==> src/rtl/video_pkg.sv <==
// ---------------------------------------------------------------------------
// video_pkg
// Shared definitions for the video output path.
//   fetch_state_t : states of the frame-buffer read scheduler
//   WORD_BYTES    : bytes per memory bus word
//   PIX_PER_WORD  : 8-bit pixels carried in one bus word
//   DEF_WIDTH/HEIGHT : default active raster, also used by the output generator
//   clog2_min1    : counter width helper that never returns zero
// ---------------------------------------------------------------------------
package video_pkg;

    typedef enum logic [1:0] {
        IDLE      = 2'd0,
        REQ       = 2'd1,
        DATA      = 2'd2,
        FRAME_END = 2'd3
    } fetch_state_t;

    localparam int WORD_BYTES   = 4;
    localparam int PIX_PER_WORD = 4;
    localparam int DEF_WIDTH    = 640;
    localparam int DEF_HEIGHT   = 480;

    // A counter for a range of 1 still needs one flop to be a legal vector.
    function automatic int clog2_min1(input int n);
        return (n > 1) ? $clog2(n) : 1;
    endfunction

endpackage

==> src/rtl/video_out_fetch_ctrl_addr_gen.sv <==
// ---------------------------------------------------------------------------
// fetch_addr_gen
// Frame position and buffer selection for the read scheduler.
//   clk, nRST        : clock, asynchronous active-low reset
//   i_load           : latch a new burst start address
//   i_burst_inc      : advance to the next burst of the frame
//   i_burst_clr      : return to the first burst of the frame
//   i_frame_end      : frame boundary; a pending swap is applied here
//   i_swap_req       : back buffer complete (one-cycle pulse)
//   i_fb_base_a/b    : byte base addresses of buffers A and B
//   o_rd_addr        : burst start byte address
//   o_front_sel      : 0 = A displayed, 1 = B displayed
//   o_swap_ack       : one-cycle pulse when a swap is applied
//   o_burst_last     : current burst is the last one of the frame
// ---------------------------------------------------------------------------
module fetch_addr_gen
    import video_pkg::*;
#(
    parameter int BURST_WORDS  = 8,
    parameter int FRAME_BURSTS = 9600
) (
    input  logic        clk,
    input  logic        nRST,
    input  logic        i_load,
    input  logic        i_burst_inc,
    input  logic        i_burst_clr,
    input  logic        i_frame_end,
    input  logic        i_swap_req,
    input  logic [31:0] i_fb_base_a,
    input  logic [31:0] i_fb_base_b,
    output logic [31:0] o_rd_addr,
    output logic        o_front_sel,
    output logic        o_swap_ack,
    output logic        o_burst_last
);

    localparam int BIDX_W = clog2_min1(FRAME_BURSTS);
    localparam logic [BIDX_W-1:0] LAST_BURST  = BIDX_W'(FRAME_BURSTS - 1);
    localparam logic [31:0]       BURST_BYTES = 32'(BURST_WORDS * WORD_BYTES);

    logic [BIDX_W-1:0] r_burst_idx;
    logic              r_front_sel;
    logic              r_swap_pending;
    logic              r_swap_ack;
    logic [31:0]       r_rd_addr;

    logic [31:0]       w_base;
    logic [31:0]       w_offset;

    // Bases are sampled only here, so software may rewrite the back buffer
    // base at any time without disturbing a burst in flight.
    assign w_base   = r_front_sel ? i_fb_base_b : i_fb_base_a;
    assign w_offset = 32'(r_burst_idx) * BURST_BYTES;

    always_ff @(posedge clk or negedge nRST) begin
        if (!nRST) begin
            r_burst_idx    <= '0;
            r_front_sel    <= 1'b0;
            r_swap_pending <= 1'b0;
            r_swap_ack     <= 1'b0;
            r_rd_addr      <= '0;
        end else begin
            r_swap_ack <= i_frame_end & r_swap_pending;
            if (i_frame_end && r_swap_pending) begin
                r_front_sel <= ~r_front_sel;
            end
            // A request arriving in the boundary cycle itself survives the
            // clear and waits for the next frame; repeats collapse into one.
            r_swap_pending <= (r_swap_pending & ~i_frame_end) | i_swap_req;

            if (i_burst_clr) begin
                r_burst_idx <= '0;
            end else if (i_burst_inc) begin
                r_burst_idx <= r_burst_idx + BIDX_W'(1);
            end

            if (i_load) begin
                r_rd_addr <= w_base + w_offset;
            end
        end
    end

    assign o_rd_addr    = r_rd_addr;
    assign o_front_sel  = r_front_sel;
    assign o_swap_ack   = r_swap_ack;
    assign o_burst_last = (r_burst_idx == LAST_BURST);

endmodule

==> src/rtl/video_out_fetch_ctrl.sv <==
// ---------------------------------------------------------------------------
// video_out_fetch_ctrl
// Read-side scheduler for the video output path. Issues fixed-length burst
// reads of the displayed frame buffer and writes the returned words into the
// output pixel FIFO, walking the frame linearly with A/B double buffering.
//
// Handshake: o_rd_req is held with o_rd_addr stable until i_rd_gnt is seen
// high on a clock edge; that edge accepts the burst and o_rd_req drops. Only
// one burst is outstanding; i_rd_valid beats are accepted only while the
// burst is in flight and each one becomes an o_fifo_we one cycle later.
//
//   clk, nRST       : clock, asynchronous active-low reset
//   i_enable        : fetch enable (level)
//   i_fb_base_a/b   : byte base addresses of buffers A and B
//   i_swap_req      : back buffer complete, display it next frame (pulse)
//   o_swap_ack      : swap applied (pulse, coincides with o_frame_done)
//   o_front_sel     : 0 = A displayed, 1 = B displayed
//   o_rd_req/addr   : burst read request and start byte address
//   i_rd_gnt        : request accepted (one cycle)
//   i_rd_valid/data : read data beats
//   i_fifo_free     : free word slots in the output FIFO
//   o_fifo_we/wdata : FIFO write
//   o_frame_done    : pulse after the last word of a frame is written
//   o_dbg_state     : current scheduler state (fetch_state_t encoding)
// ---------------------------------------------------------------------------
module video_out_fetch_ctrl
    import video_pkg::*;
#(
    parameter int WIDTH       = DEF_WIDTH,
    parameter int HEIGHT      = DEF_HEIGHT,
    parameter int BURST_WORDS = 8,
    parameter int FREE_W      = 9
) (
    input  logic              clk,
    input  logic              nRST,
    input  logic              i_enable,
    input  logic [31:0]       i_fb_base_a,
    input  logic [31:0]       i_fb_base_b,
    input  logic              i_swap_req,
    output logic              o_swap_ack,
    output logic              o_front_sel,
    output logic              o_rd_req,
    output logic [31:0]       o_rd_addr,
    input  logic              i_rd_gnt,
    input  logic              i_rd_valid,
    input  logic [31:0]       i_rd_data,
    input  logic [FREE_W-1:0] i_fifo_free,
    output logic              o_fifo_we,
    output logic [31:0]       o_fifo_wdata,
    output logic              o_frame_done,
    output logic [1:0]        o_dbg_state
);

    localparam int FRAME_WORDS  = WIDTH * HEIGHT / PIX_PER_WORD;
    localparam int FRAME_BURSTS = FRAME_WORDS / BURST_WORDS;
    localparam int BEAT_W       = clog2_min1(BURST_WORDS);
    localparam logic [FREE_W-1:0] BURST_FREE = FREE_W'(BURST_WORDS);
    localparam logic [BEAT_W-1:0] LAST_BEAT  = BEAT_W'(BURST_WORDS - 1);

    fetch_state_t      r_state;
    fetch_state_t      w_next_state;
    logic [BEAT_W-1:0] r_beat;
    logic              r_abort;
    logic              r_fifo_we;
    logic [31:0]       r_fifo_wdata;
    logic              r_frame_done;

    logic              w_load;
    logic              w_burst_inc;
    logic              w_burst_clr;
    logic              w_frame_end;
    logic              w_beat;
    logic              w_last_beat;
    logic              w_abort;
    logic              w_burst_last;

    assign w_beat      = (r_state == DATA) && i_rd_valid;
    assign w_last_beat = w_beat && (r_beat == LAST_BEAT);
    // Enable low at any point of the burst counts, including the final beat.
    assign w_abort     = r_abort | ~i_enable;

    always_comb begin
        w_next_state = r_state;
        w_load       = 1'b0;
        w_burst_inc  = 1'b0;
        w_burst_clr  = 1'b0;
        w_frame_end  = 1'b0;
        case (r_state)
            IDLE: begin
                if (i_enable && (i_fifo_free >= BURST_FREE)) begin
                    w_next_state = REQ;
                    w_load       = 1'b1;
                end
            end
            REQ: begin
                if (i_rd_gnt) begin
                    w_next_state = DATA;
                end
            end
            DATA: begin
                if (w_last_beat) begin
                    w_next_state = IDLE;
                    if (w_burst_last) begin
                        w_next_state = FRAME_END;
                    end else if (w_abort) begin
                        // Restart at the top of the front frame next time.
                        w_burst_clr = 1'b1;
                    end else begin
                        w_burst_inc = 1'b1;
                    end
                end
            end
            FRAME_END: begin
                w_frame_end  = 1'b1;
                w_burst_clr  = 1'b1;
                w_next_state = IDLE;
            end
            default: begin
                w_next_state = IDLE;
            end
        endcase
    end

    always_ff @(posedge clk or negedge nRST) begin
        if (!nRST) begin
            r_state      <= IDLE;
            r_beat       <= '0;
            r_abort      <= 1'b0;
            r_fifo_we    <= 1'b0;
            r_fifo_wdata <= '0;
            r_frame_done <= 1'b0;
        end else begin
            r_state      <= w_next_state;
            r_fifo_we    <= w_beat;
            r_frame_done <= w_frame_end;
            if (w_beat) begin
                r_fifo_wdata <= i_rd_data;
                r_beat       <= w_last_beat ? '0 : r_beat + BEAT_W'(1);
            end
            if (r_state == IDLE) begin
                r_abort <= 1'b0;
            end else if (((r_state == REQ) || (r_state == DATA)) && !i_enable) begin
                r_abort <= 1'b1;
            end
        end
    end

    fetch_addr_gen #(
        .BURST_WORDS  (BURST_WORDS),
        .FRAME_BURSTS (FRAME_BURSTS)
    ) u_addr_gen (
        .clk          (clk),
        .nRST         (nRST),
        .i_load       (w_load),
        .i_burst_inc  (w_burst_inc),
        .i_burst_clr  (w_burst_clr),
        .i_frame_end  (w_frame_end),
        .i_swap_req   (i_swap_req),
        .i_fb_base_a  (i_fb_base_a),
        .i_fb_base_b  (i_fb_base_b),
        .o_rd_addr    (o_rd_addr),
        .o_front_sel  (o_front_sel),
        .o_swap_ack   (o_swap_ack),
        .o_burst_last (w_burst_last)
    );

    // Decoded from state so that reset removes the request asynchronously.
    assign o_rd_req     = (r_state == REQ);
    assign o_fifo_we    = r_fifo_we;
    assign o_fifo_wdata = r_fifo_wdata;
    assign o_frame_done = r_frame_done;
    assign o_dbg_state  = r_state;

endmodule

==> config.mk <==
export PLATFORM = asap7
export DESIGN_NAME = video_out_fetch_ctrl
export DESIGN_NICKNAME = d
export VERILOG_FILES = /design/src/rtl/video_pkg.sv /design/src/rtl/video_out_fetch_ctrl_addr_gen.sv /design/src/rtl/video_out_fetch_ctrl.sv
export SDC_FILE = /design/constraint.sdc
export NUM_CORES = 1
export LEC_CHECK = 0
export BUFFER_PORTS_ARGS = -buffer_cell BUFx2_ASAP7_75t_R
export CAP_MARGIN = 0
export CORE_MARGIN = 1.5
export CORE_UTILIZATION = 55
export CORNER = BC
export CTS_BUF_LIST = BUFx16f_ASAP7_75t_R
export CTS_CLUSTER_DIAMETER = 20
export CTS_CLUSTER_SIZE = 40
export DETAILED_ROUTE_END_ITERATION = 10
export HOLD_SLACK_MARGIN = 3.0
export PLACE_DENSITY = 0.81
export SETUP_SLACK_MARGIN = 40.0
export SLEW_MARGIN = 0
export SYNTH_ARGS = -nofsm -noshare
export SYNTH_HDL_FRONTEND = slang
export SYNTH_HIERARCHICAL = 1
export SYNTH_MINIMUM_KEEP_SIZE = 0
export SYNTH_SLANG_ARGS = --single-unit
==> constraint.sdc <==
# times in ps, capacitances in fF
create_clock -name clk -period 520 [get_ports clk]
set_clock_uncertainty 10 [all_clocks]
set_input_delay 26 -clock clk [delete_from_list [all_inputs] [get_ports clk]]
set_output_delay 26 -clock clk [all_outputs]
set_load 3 [all_outputs]
[Yosys cells after proc, flatten, opt, wreduce, memory -nomap -nowiden]
Cells that the tools add are included.
Word-level totals
  register bits after elaboration: 89
  input bits: 111
  output and inout bits: 71
  logic and storage cells: 63
Cells by class
  add/subtract/negate cells: 3
  order comparisons: 1
  equality and inequality tests: 8
  multiplexer cells: 22
  bitwise operators: 7
  reductions and logical operators: 11
Operators with widths (count)
  adder 32 x 19 -> 32 bit: 1
  two-way mux 32 bit: 1
  two-way mux 14 bit: 2
  adder 14 x 1 -> 14 bit (second input constant): 1
  equality test 14 bit (second input constant): 1
  two-way mux 1 bit: 12
  >= comparator 9 x 4 -> 1 bit (second input constant): 1
  two-way mux 2 bit: 4
  case mux 2 bit (4 select lines): 1
  logical AND 1 bit: 5
  equality test 2 bit (second input constant): 2
  != test 2 bit (second input constant): 2
  nonzero test 2 bit: 2
  adder 3 x 1 -> 3 bit (second input constant): 1
  equality test 3 bit (second input constant): 1
  two-way mux 3 bit: 1
  inverter 1 bit: 3
  AND reduction 3 bit: 1
  bitwise AND 1 bit: 2
  equality test 2 x 1 -> 1 bit (second input constant): 1
  logical NOT 2 bit: 1
  != test 2 x 1 -> 1 bit (second input constant): 1
  OR 1 bit: 2
  case mux 1 bit (2 select lines): 1
  2 further kinds: 2

[Logic depth before layout (Yosys ltp)]
Gate-level depths: netlist of run 1.
  depth after elaboration: 8
  gate-level depth with buffers: 15
  gate-level depth less buffers: 14

[Cells and area by module]
The synthesis of run 1 kept the hierarchy.
Modules (own cells, without submodules)
  fetch_addr_gen: times used 1, cells each 484, area each 62.548 um^2, seq. area each 18.575 um^2
  video_out_fetch_ctrl: times used 1, cells each 184, area each 27.148 um^2, seq. area each 15.163 um^2

[Worst setup path before layout of run 1]
OpenSTA, ideal clock, no wires.
  path type: register -> register
  start point: reg u_addr_gen.r_burst_idx[4]
  end point: reg u_addr_gen.r_burst_idx[12]
  library setup time: 14.6 ps
  arrival time: 351.5 ps
  required time: 495.4 ps
  slack: 143.8 ps
  stages on the path, launching flop included: 16
  buffers on the path: 1
  clock period less this slack: 376.2 ps
  cell sequence: DFFASRHQNx1 BUFx2 OR4x1 OR5x1 NOR2x1 OR4x1 INVx1 AND4x2 INVx1 OR3x1 OR2x2 OR4x1 OR3x1 OR2x2 XOR2x2 AND2x2
Between the ends
  longest elaborated chain between the ends: 5
  elaborated cells on any way between the ends: 11
  classes of those cells: add/sub (1); eq/ne (1); mux (8); reduce/logical (1)
Ends and longest elaborated chain
  from (decl): line video_out_fetch_ctrl_addr_gen.sv:41  | logic [BIDX_W-1:0] r_burst_idx;
  from (signal assigned): line video_out_fetch_ctrl_addr_gen.sv:74  | r_burst_idx <= r_burst_idx + BIDX_W'(1);
  equality test 14 bit: line video_out_fetch_ctrl_addr_gen.sv:86  | assign o_burst_last = (r_burst_idx == LAST_BURST);
  via w_burst_last: line video_out_fetch_ctrl.sv:75  | logic w_burst_last;
  two-way mux 1 bit: line video_out_fetch_ctrl.sv:103  | if (w_burst_last) begin
  two-way mux 1 bit: line video_out_fetch_ctrl.sv:101  | if (w_last_beat) begin
  two-way mux 1 bit: line video_out_fetch_ctrl.sv:88  | case (r_state)
  via w_burst_inc: line video_out_fetch_ctrl.sv:69  | logic w_burst_inc;
  nonzero test 2 bit (no line)
The timed path passes the listed nets, and every way through them passes these cells. The select of a mux whose other input is x is not followed.
A chain may end at the register's enable or synchronous reset.

[Worst setup path after layout of run 1]
  start point: reg u_addr_gen.r_front_sel, in the netlist u_addr_gen/o_front_sel
  end point: reg u_addr_gen.r_rd_addr[20], in the netlist u_addr_gen/o_rd_addr[20]
Between the ends
  longest elaborated chain between the ends: 2
Ends and longest elaborated chain
  from (decl): line video_out_fetch_ctrl_addr_gen.sv:42  | logic r_front_sel;
  from (signal assigned): line video_out_fetch_ctrl_addr_gen.sv:65  | r_front_sel <= ~r_front_sel;
  two-way mux 32 bit: line video_out_fetch_ctrl_addr_gen.sv:52  | assign w_base = r_front_sel ? i_fb_base_b : i_fb_base_a;
  adder 32 x 19 -> 32 bit: line video_out_fetch_ctrl_addr_gen.sv:78  | r_rd_addr <= w_base + w_offset;
  to (signal assigned): line video_out_fetch_ctrl_addr_gen.sv:78
  to (decl): line video_out_fetch_ctrl_addr_gen.sv:45  | logic [31:0] r_rd_addr;
No other way between the ends.

==> impl_results.md, run 1 <==
* HP Start: i_fb_base_b[4]
* Via count at 7087
* Hold Crit Class: input port to flip-flop
* Worst Max-Slew Pin Slew at 139.5 ps
* Avg Inst Size Synth at 0.1343 um^2
* Nets@finish at 1061
* Vias/cell at 6.775
* Max_slew headroom at 0.5642
* Core area at 158.3 um^2
* Final Setup Violations at 0
* Asr flop ratio synth at 1.000
* Clock buffer count from CTS at 9
* Hold WS at 4.678 ps
* Total power at 1674 uW
* CP Launch Type: flip-flop
* Register area share after synthesis at 0.3761
* Hold buffers post-CTS at 37
* WP data required at 542 ps
* Fmax achieved at 2.452 GHz
* Ys flop type: DFFASRHQNx1
* Hpwl dp at 1.545 mm
* WL/cell at 1.945 um
* Vias in the first global route at 6572
* Cell Count Post-Placement at 992
* RSZ-0062 raised after global routing: false
* Clk slew on worst S/H paths at 10 ps
* Post-synthesis instance area at 89.70 um^2
* Final slew viol count at 0
* Crit path arrival time at 430 ps
* Crit share post-route at 0.7842
* Initial DRC Count at 219
* Hold path depth at 4
* CTS-repair resized insts at 0
* Clock tree from TritonCTS: done
* Min Tclk post-route at 407.8 ps
* Max clock buf depth at 2
* Largest net degree at the start of global routing at 50
* Max_cap viols at 0
* Largest cells by area after synthesis: DFFASRHQNx1 (38%), INVx1 (4.9%), AO21x1 (4.4%)
* Die Y at 15.77 um
* Std-Cell Rows at 46
* Placed Area at 105.6 um^2
* Die W at 15.77 um
* Setup crit end kind: flip-flop
* Maximum VDD drop at 0.004975 V
* Final hold violations at 0
* Root Driver: BUFx16f
* # clock sinks at 89
* GRT Util Overall at 0.09802
* Crit Path Category: flip-flop to flip-flop
* Synth-to-Final Area Change at 25.26%
* Ant diodes at 0
* Initial Utilization at 0.5667
* Clock H-tree levels at 3
* Post-route ant nets at 0
* R2R Path End: u_addr_gen/o_rd_addr[20]
* DRT Pass-1 Iters at 4
* First-pass GRT wire length at 3.177 mm
* R2R Setup Slk at 112 ps
* Crit Path Max Fanout at 36
* Syn Inst Count at 668
* Share of layout cells above drive strength 1 at 0.4434
* Yosys top cell by area: DFFASRHQNx1
* Post-CTS Repair Setup Buffers at 0
* Port Buf Inserts at 178
* Boundary pin count at 182
* Synth unique cells at 52
* Status: completed
* Synth top area share at 0.3761
* # DRC at 0
* YS warnings at 33
* Reg-to-Reg Start: u_addr_gen/o_front_sel
* Synth Register Bits at 89
* Die ar. at 248.7 um^2
* Routed WL at 2.034 mm
* Hold path endpoint: u_addr_gen/o_rd_addr[4]
* Clock latency on the worst-skew pair at 40 ps
* Setup_tns at 0 ps
* Total grt overflow at 0
* Leakage power at 0.05941 uW
* R2r worst-path depth at 9
* RePlAce Congestion at 0.5671
* Cell Pwr Density at 14900 nW/um^2
* Fin area at 112.4 um^2
* Non-filler cells, final at 1046
==> placed cells by master (no fill, tap or decap), types with 6 or more instances in the layout <==
cell and n:
OAI21x1 18, INVx1 100, OA211x2 22, OR4x1 18
AND3x1 16, XOR2x2 10, TIEHIx1 89, OR3x1 19
MAJx2 6, AOI21x1 29, OR2x2 24, OA21x2 36
BUFx2 216, DFFASRHQNx1 89, AND2x2 44, BUFx16f 9
AND4x1 33, AO21x1 45, NAND2x1 33, XNOR2x2 23
NOR2x1 16
==> synthesized netlist by cell type (3+ instances only) <==
master       number
OR4x1            18
AOI221x1          3
AO32x1            3
BUFx3             3
DFFASRHQNx1      89
AO211x2           3
OR3x1            19
AOI21x1          29
OA21x2           36
OAI21x1          18
INVx1           100
XNOR2x2          23
AND4x1           33
NAND2x1          33
AO221x1           5
OR5x1             3
XOR2x2           10
MAJx2             6
AO21x1           45
NOR2x1           16
AND2x2           44
BUFx2            22
AND3x1           16
OR2x2            24
AOI211x1          3
BUFx6f           10
OA211x2          22
==> worst max path at each step <==
| stage | from | endpoint | slack (ps) | cells past startpoint |
|---|---|---|---|---|
| after floorplan | u_addr_gen/r_burst_idx[4] | u_addr_gen/r_burst_idx[12] | 144 | 15 |
| after global placement | i_rd_valid | u_addr_gen/r_burst_idx[12] | 102 | 13 |
| after detailed placement | i_rd_valid | u_addr_gen/r_burst_idx[12] | 101 | 13 |
| after CTS | u_addr_gen/r_burst_idx[4] | u_addr_gen/r_burst_idx[12] | 118 | 14 |
| after global routing | u_addr_gen/o_front_sel | u_addr_gen/o_rd_addr[20] | 106 | 9 |
| final | u_addr_gen/o_front_sel | u_addr_gen/o_rd_addr[20] | 112 | 9 |
==> kinds of logic (layout without fill, tap and decap cells) <==
kind of cell | after synthesis | after routing | synth area share
xor gates and xnor gates | 34 | 34 | 0.06096
and+or+nand+nor | 216 | 216 | 0.2266
DFF | 89 | 89 | 0.3761
other | 2 | 89 | 0.0009753
adders and majority gates | 7 | 7 | 0.01105
buffers and inverters | 142 | 341 | 0.09704
AOI/OAI and AO/OA | 178 | 178 | 0.2272
==> critical path, stage by stage, from the launching register on <==
cell and delay (ps):
DFFASRHQNx1 87, BUFx3 45, AND2x2 34, AOI21x1 15
XNOR2x2 37, OR2x2 20, OR4x1 29, OA211x2 40
OR4x1 30, OA211x2 26
==> per-layer routing <==
layer	share of wire	wire, um	GRT usage
M7	0	0	0
M6	0	0	0
M5	0.086	174	0.05016
M4	0.10	204	0.02629
M3	0.47	948	0.1921
M2	0.35	706	0.2127
==> where the power goes <==
part	switching (uW)	leakage, uW	internal (uW)
Sequential	77.9	0.0101	397
Clock	119	0.00343	166
Combinational	495	0.0458	418
==> cell type report <==
type | count | area, um^2
clock buffer | 9 | 2.887
clock inverter | 7 | 1.064
fill | 875 | 45.93
inverter | 104 | 4.739
multi-input combinational | 435 | 47.17
sequential | 89 | 33.74
tap | 92 | 2.683
tie | 89 | 3.893
timing repair buffer | 221 | 16.18
==> per-stage QoR <==
step	utilization	setup WS [ps]
after global routing	0.7098	105.5
after CTS	0.7094	117.7
after floorplan	-	143.8
after detailed placement	0.6674	100.5
after global placement	0.6674	102.5
final	0.7098	112.2
==> state kept, by name, summed over array words and instances, names as in the netlist <==
register and count:
u_addr_gen/r_swap_pending 1, u_addr_gen/o_front_sel 1, o_frame_done 1, r_abort 1
o_dbg_state 2, o_fifo_we 1, u_addr_gen/r_burst_idx 14, o_fifo_wdata 32
u_addr_gen/o_swap_ack 1, u_addr_gen/o_rd_addr 32, r_beat 3
(Power assumes the default switching activity.)
==> run 2: changes to the inputs <==
Settings changed: CORE_UTILIZATION 55 to 50, PLACE_DENSITY 0.81 to 0.78.
Clock period 520 ps to 327 ps, I/O delays scaled along.
==> run 2 against run 1 <==
  * The flow now finishes with violations (negative setup slack)
  * Flip-flop and latch count did not move
  * Sequential power rose by 53%
  * Power grew 73%
  * Clock power increased by 59%
  * Sequential share of layout area shrank 3.1 points
  * Via count grew 11%
  * Final area is 11% higher
  * Worst hold slack better by 0.28 ps
  * Worst setup slack worse by 120 ps
  * First-iteration DRC count shrank 12%
  * Core utilization is essentially flat
  * Critical endpoint is now u_addr_gen/r_burst_idx[12]
==> impl_results.md, run 2 (synthesis results as in run 1) <==
* Slowest stage cell on the critical path: DFFASRHQNx1
* Clock latency on the worst-skew pair at 38 ps (-2 ps)
* M3 Routed Length at 1.169 mm (+23%)
* Core area at 176.5 um^2 (+11%)
* R2r worst-path depth at 14 (+5)
* Leakage power at 0.07444 uW (+25%)
* Vias in the first global route at 7299 (+11%)
* Min Tclk post-route at 331.0 ps (-76.84 ps)
* Initial DRC Count at 192 (-12%)
* Initial Utilization at 0.5083 (-0.05839)
* Net Switching at 1174 uW (+70%)
* Total grt overflow at 0 (unchanged)
* Clock tree from TritonCTS: done
* Critical Path Max Stage Delay at 42 ps (-45 ps)
* Pre-CTS WS at -4.423 ps (-105.0 ps)
* Switch share at 0.4042 (-0.009145)
* Root Driver: BUFx16f
* Commonest non-fill, non-tap cell in the layout: BUFx2
* Maximum VDD drop at 0.007307 V (+47%)
* Post-route ant nets at 0 (unchanged)
* Final slew viol count at 0 (unchanged)
* Die ar. at 268.7 um^2 (+8.1%)
* Die Y at 16.39 um (+4.0%)
* # clock sinks at 89 (unchanged)
* RSZ-0062 raised after global routing: true
* Setup_tns at -3.956 ps (-3.956 ps)
* Hold path depth at 4 (unchanged)
* Max_slew headroom at 0.5200 (-0.04419)
* Placed Area at 110.8 um^2 (+4.9%)
* Via count at 7897 (+11%)
* Port Buf Inserts at 178 (unchanged)
* Fmax achieved at 3.022 GHz (+23%)
* R2R Setup Slk at -4 ps (-116 ps)
* CP cell instances: OR4x1, OR5x1, NOR2x1, OR4x1, INVx1, AND4x2, INVx2, OR3x1, OR2x2, OR4x1, OR3x1, OR2x2, XOR2x2, AND2x2
* RePlAce Congestion at 0.5738 (+1.2%)
* R2R Path End: u_addr_gen/r_burst_idx[12]
* DRT Pass-1 Iters at 4 (unchanged)
* GRT Util Overall at 0.1032 (+0.005187)
* Hold path endpoint: u_addr_gen/o_rd_addr[26]
* Ant diodes at 0 (unchanged)
* M4 WL post-DR at 242 um (+19%)
* P_int at 1730 uW (+76%)
* Clock buffer count from CTS at 9 (unchanged)
* Final Setup Violations at 1 (+1)
* Largest net degree at the start of global routing at 42 (-16%)
* Failing checks: negative setup slack
* First-pass GRT wire length at 3.557 mm (+12%)
* CP top delay family: simple AND/OR/NAND/NOR gates
* Worst path bufs/invs at 2 (+1)
* Final WS setup at -3.956 ps (-116.2 ps)
* Die W at 16.39 um (+4.0%)
* Crit Path Max Fanout at 4 (-89%)
* Clock H-tree levels at 3 (unchanged)
* Clk slew on worst S/H paths at 10 ps (about the same)
* Worst Max-Slew Pin Slew at 153.6 ps (+14.14 ps)
* M2 wire length at 776 um (+9.9%)
* Cell Pwr Density at 23190 nW/um^2 (+56%)
* Crit share post-route at 1.012 (+0.2279)
* Routed WL at 2.349 mm (+15%)
* Crit Path Category: flip-flop to flip-flop
* Combinational Power Share at 0.593 (+0.047)
* Synth-to-Final Area Change at 39.60%
* Std-Cell Rows at 49 (+6.5%)
* WP data required at 340 ps (-202 ps)
* Max clock buf depth at 2 (unchanged)
* HP Start: i_fb_base_b[26]
* Clock power share at 0.157 (-0.014)
* Total power at 2903 uW (+73%)
* Most frequent cells in the layout: BUFx2 (257), INVx1 (99), DFFASRHQNx1 (89), TIEHIx1 (89), BUFx3 (76)
* Status: complete, but fails checks
* Max_cap viols at 0 (unchanged)
* Hold Crit Class: input port to flip-flop
* WL/cell at 1.986 um (+2.1%)
* Fin area at 125.2 um^2 (+11%)
* # DRC at 0 (unchanged)
* Hpwl dp at 1.670 mm (+8.1%)
* Crit path arrival time at 344 ps (-86 ps)
* Boundary pin count at 182 (unchanged)
* Nets@finish at 1192 (+12%)
* Sequential share of power at 0.250 (-0.034)
* Reg-to-Reg Start: u_addr_gen/r_burst_idx[5]
* Share of layout cells above drive strength 1 at 0.5124 (+0.06905)
* Vias/cell at 6.675 (-1.5%)
* Final hold violations at 0 (unchanged)
* CP most frequent cell: OR4x1
* CP Launch Type: flip-flop
* Setup crit end kind: flip-flop
-- run 2: cell count changes in the layout (fill, tap and decap cells not counted), moves of 2 or more --
cell     before  now
BUFx2       216  257
BUFx6f        0   14
BUFx3         5   76
AND2x4        1    5
BUFx12f       0    3
INVx5         4    2
AND2x2       44   40
-- run 2: how the worst max path moves through the flow --
stage | from | endpoint | slack (ps) | depth (start not counted)
floorplan | u_addr_gen/r_burst_idx[5] | u_addr_gen/r_burst_idx[12] | -33 | 14
finish | u_addr_gen/r_burst_idx[5] | u_addr_gen/r_burst_idx[12] | -4 | 14
CTS | u_addr_gen/r_burst_idx[6] | u_addr_gen/r_burst_idx[12] | -3 | 14
global placement | u_addr_gen/r_burst_idx[3] | u_addr_gen/r_burst_idx[12] | -0.3 | 14
detailed placement | u_addr_gen/r_burst_idx[3] | u_addr_gen/r_burst_idx[12] | -4 | 14
global route | u_addr_gen/r_burst_idx[5] | u_addr_gen/r_burst_idx[12] | -13 | 14
-- run 2: cell type report --
| cell class | instances | area, um^2 |
|---|---|---|
| Fill cell | 849 | 51.25 |
| Multi-Input combinational cell | 435 | 47.55 |
| Sequential cell | 89 | 33.74 |
| Timing Repair Buffer | 352 | 28.43 |
| Inverter | 104 | 4.782 |
| Tie cell | 89 | 3.893 |
| Clock buffer | 9 | 2.887 |
| Tap cell | 98 | 2.858 |
| Clock inverter | 7 | 1.079 |
-- run 2: metal layers --
metal,track usage,share of wire,vias to the layer above
M1,-,-,2998
M2,0.2244,0.33,4160
M3,0.2167,0.50,596
M4,0.01986,0.10,143
M5,0.04111,0.068,0
M6,0,0,0
M7,0,0,-
-- run 2: stage by stage --
stage | std cells | hold WS [ps] | util
after floorplan | 755 | -10.55 | -
after global placement | 1051 | 19.75 | 0.6279
after detailed placement | 1051 | 20.00 | 0.6279
after CTS | 1173 | 3.059 | 0.7030
after global routing | 1183 | 3.055 | 0.7096
final | 1183 | 4.960 | 0.7096
-- run 2: power groups by stage --
stage | Clock [uW] | Combinational [uW] | Sequential [uW]
2_1_floorplan | 0 | 1240 | 722
3_3_place_gp | 0 | 1550 | 728
3_5_place_dp | 0 | 1560 | 731
4_1_cts | 455 | 1690 | 725
5_1_grt | 468 | 1790 | 734
6_report | 454 | 1720 | 726
-- run 2: worst min-delay path, delay by kind of cell --
family                 cells  cell delay, ps
buffers and inverters      1              12
AOI/OAI and AO/OA          3              35
-- run 2: repair_timing --
| action | in CTS | in global routing |
|---|---|---|
| setup endpoints to repair | 27 | 30 |
| endpoints found under the hold margin | 83 | 1 |
| resized for setup | 23 | 12 |
| hold buffers | 78 | 1 |
| pin swaps | 40 | 31 |
| cloned | 3 | 0 |
| setup buffers | 25 | 9 |
==> run 3: changes to the inputs <==
==> constraint.sdc (replaced) <==
# times in ps, capacitances in fF
create_clock -name clk -period 327 [get_ports clk]
set_clock_uncertainty 10 [all_clocks]
set_input_delay 32.7 -clock clk [delete_from_list [all_inputs] [get_ports clk]]
set_output_delay 32.7 -clock clk [all_outputs]
set_load 3 [all_outputs]
==> run 3 against run 2 <==
  * Via count fell by 4.3%
  * The run still ends with negative setup slack unresolved
  * Register-to-register slack is essentially flat
  * Flip-flop and latch count stayed put
  * Combinational power rose by 2%
  * Largest power group unchanged
  * Worst hold slack got worse by 1.1 ps
==> impl_results.md, run 3 (synthesis results as in run 1) <==
* Post-route ant nets at 0 (unchanged)
* Core area at 176.5 um^2 (unchanged)
* Initial DRC Count at 285 (+48%)
* Final Setup Violations at 2 (+1)
* Max_slew headroom at 0.4284 (-0.09161)
* Maximum VDD drop at 0.007771 V (+6.3%)
* Max_cap viols at 0 (unchanged)
* Hold Crit Class: input port to flip-flop
* Fmax achieved at 3.026 GHz (+0.16%)
* Vias/cell at 6.765 (+1.3%)
* Std-Cell Rows at 49 (unchanged)
* WP data required at 342 ps (+2 ps)
* Final WS setup at -3.440 ps (+0.5162 ps)
* Total power at 2940 uW (+1.3%)
* # clock sinks at 89 (unchanged)
* Status: complete, but fails checks
* CP most frequent cell: OR4x1
* Initial Utilization at 0.5083 (unchanged)
* Clock buffer count from CTS at 9 (unchanged)
* Clock H-tree levels at 3 (unchanged)
* Min Tclk post-route at 330.4 ps (-0.5162 ps)
* Setup crit end kind: flip-flop
* WL/cell at 2.000 um (+0.72%)
* Failing checks: negative setup slack
* Routed WL at 2.234 mm (-4.9%)
* DRT Pass-1 Iters at 4 (unchanged)
* Synth-to-Final Area Change at 35.27%
* Final hold violations at 0 (unchanged)
* Hpwl dp at 1.676 mm (+0.35%)
* Crit path arrival time at 346 ps (+2 ps)
* Max clock buf depth at 2 (unchanged)
* Root Driver: BUFx16f
* # DRC at 0 (unchanged)
* GRT Util Overall at 0.09800 (-0.005207)
* Via count at 7556 (-4.3%)
* Commonest non-fill, non-tap cell in the layout: BUFx2
* Die W at 16.39 um (unchanged)
* Fin area at 121.3 um^2 (-3.1%)
* Finished Core Util at 0.6876 (-0.02198)
* CP cell instances: OR4x1, OR5x1, NOR2x1, OR4x1, INVx1, AND4x2, INVx1, OR3x1, OR2x2, OR4x1, OR3x1, OR2x2, BUFx3, OAI21x1, AND3x1
* Nets@finish at 1126 (-5.5%)
* Hold WS at 3.900 ps (-1.061 ps)
* Worst path bufs/invs at 3 (+1)
* Placed Area at 110.8 um^2 (about the same)
* Worst Max-Slew Pin Slew at 182.9 ps (+29.32 ps)
* Clock latency on the worst-skew pair at 41 ps (+3 ps)
* Leakage power at 0.07259 uW (-2.5%)
* Vias in the first global route at 6938 (-4.9%)
* RePlAce Congestion at 0.5664 (-1.3%)
* Seq. cell area at 33.74 um^2 (unchanged)
* Critical Path Max Stage Delay at 42 ps (about the same)
* CP Launch Type: flip-flop
* Die Y at 16.39 um (unchanged)
* Share of layout cells above drive strength 1 at 0.4838 (-0.02863)
* Most frequent cells in the layout: BUFx2 (184), INVx1 (97), DFFASRHQNx1 (89), TIEHIx1 (89), BUFx3 (84)
* RSZ-0062 raised after global routing: true
* Total grt overflow at 0 (unchanged)
* Die ar. at 268.7 um^2 (unchanged)
* Crit share post-route at 1.011 (-0.001579)
* Port Buf Inserts at 178 (unchanged)
* Final slew viol count at 0 (unchanged)
* Fill cells at 898 (+5.8%)
* Multi-input gate area at 47.90 um^2 (+0.74%)
* Slowest stage cell on the critical path: DFFASRHQNx1
* Ant diodes at 0 (unchanged)
* Clock tree from TritonCTS: done
* Crit Path Category: flip-flop to flip-flop
* CP top delay family: simple AND/OR/NAND/NOR gates
* Cell Pwr Density at 24230 nW/um^2 (+4.5%)
* Boundary pin count at 182 (unchanged)
* Crit Path Max Fanout at 3 (-1)
* Clk slew on worst S/H paths at 13 ps (+3 ps)
* Largest net degree at the start of global routing at 84 (+100%)
* First-pass GRT wire length at 3.416 mm (-4.0%)
==> run 3: area by class of cell <==
type | instances | share of cell area
multi-input cells | 435 | 0.3947
flip-flops and latches | 89 | 0.2781
repair buffers | 286 | 0.1997
inverters | 104 | 0.03941
tie cells | 89 | 0.03208
clock buffers | 9 | 0.02379
well taps | 98 | 0.02355
clock inverters | 7 | 0.008652
==> run 3: final timing paths <==
| kind | startpoint | endpoint | slack [ps] | cells past startpoint |
|---|---|---|---|---|
| setup / recovery | u_addr_gen/r_burst_idx[3] | u_addr_gen/r_burst_idx[13] | -3 | 15 |
| hold / removal | i_rd_data[3] | o_fifo_wdata[3] | 4 | 3 |
| max in group asynchronous | nRST | r_beat[0] | 241 | 3 |
| setup reg to reg | u_addr_gen/r_burst_idx[3] | u_addr_gen/r_burst_idx[13] | -3 | 15 |
| hold reg to reg | u_addr_gen/o_rd_addr[2] | u_addr_gen/o_rd_addr[2] | 29 | 1 |
| min in group asynchronous | nRST | u_addr_gen/o_rd_addr[24] | 4 | 3 |
==> run 3: through the flow <==
step,setup TNS (ps),cells,setup WS [ps]
after floorplan,-118.8,755,-33.36
after global placement,-0.4673,1050,-0.4673
after detailed placement,-3.555,1050,-3.555
final,-4.413,1117,-3.440
after CTS,-1.822,1094,-1.822
after global routing,-21.03,1117,-10.66
==> run 3: worst min-delay path, cell delays in order <==
cell	delay [ps]
BUFx2	10
AND4x1	12
AO21x1	13
==> run 3: where the power goes <==
group	internal, uW	total, uW	switching, uW	leakage [uW]
Clock	264	452	188	0.00342
Sequential	632	724	92.4	0.0101
Combinational	869	1760	894	0.0590
==> run 3: what timing repair did <==
action / 4_1_cts / 5_1_grt
endpoints found under the setup margin: 26 / 28
hold buffers: 5 / 1
setup buffers: 20 / 20
resized for setup: 33 / 7
gates cloned: 3 / 2
endpoints found under the hold margin: 9 / 1
pin swaps: 50 / 46
==> run 3: metal layers <==
layer / track usage / wire [um] / vias to the layer above
M3: 0.1947 / 1072 / 512
M6: 0 / 0 / 0
M5: 0.04279 / 167 / 0
M1: - / - / 2865
M7: 0 / 0 / -
M2: 0.2126 / 750 / 4047
M4: 0.03016 / 244 / 132
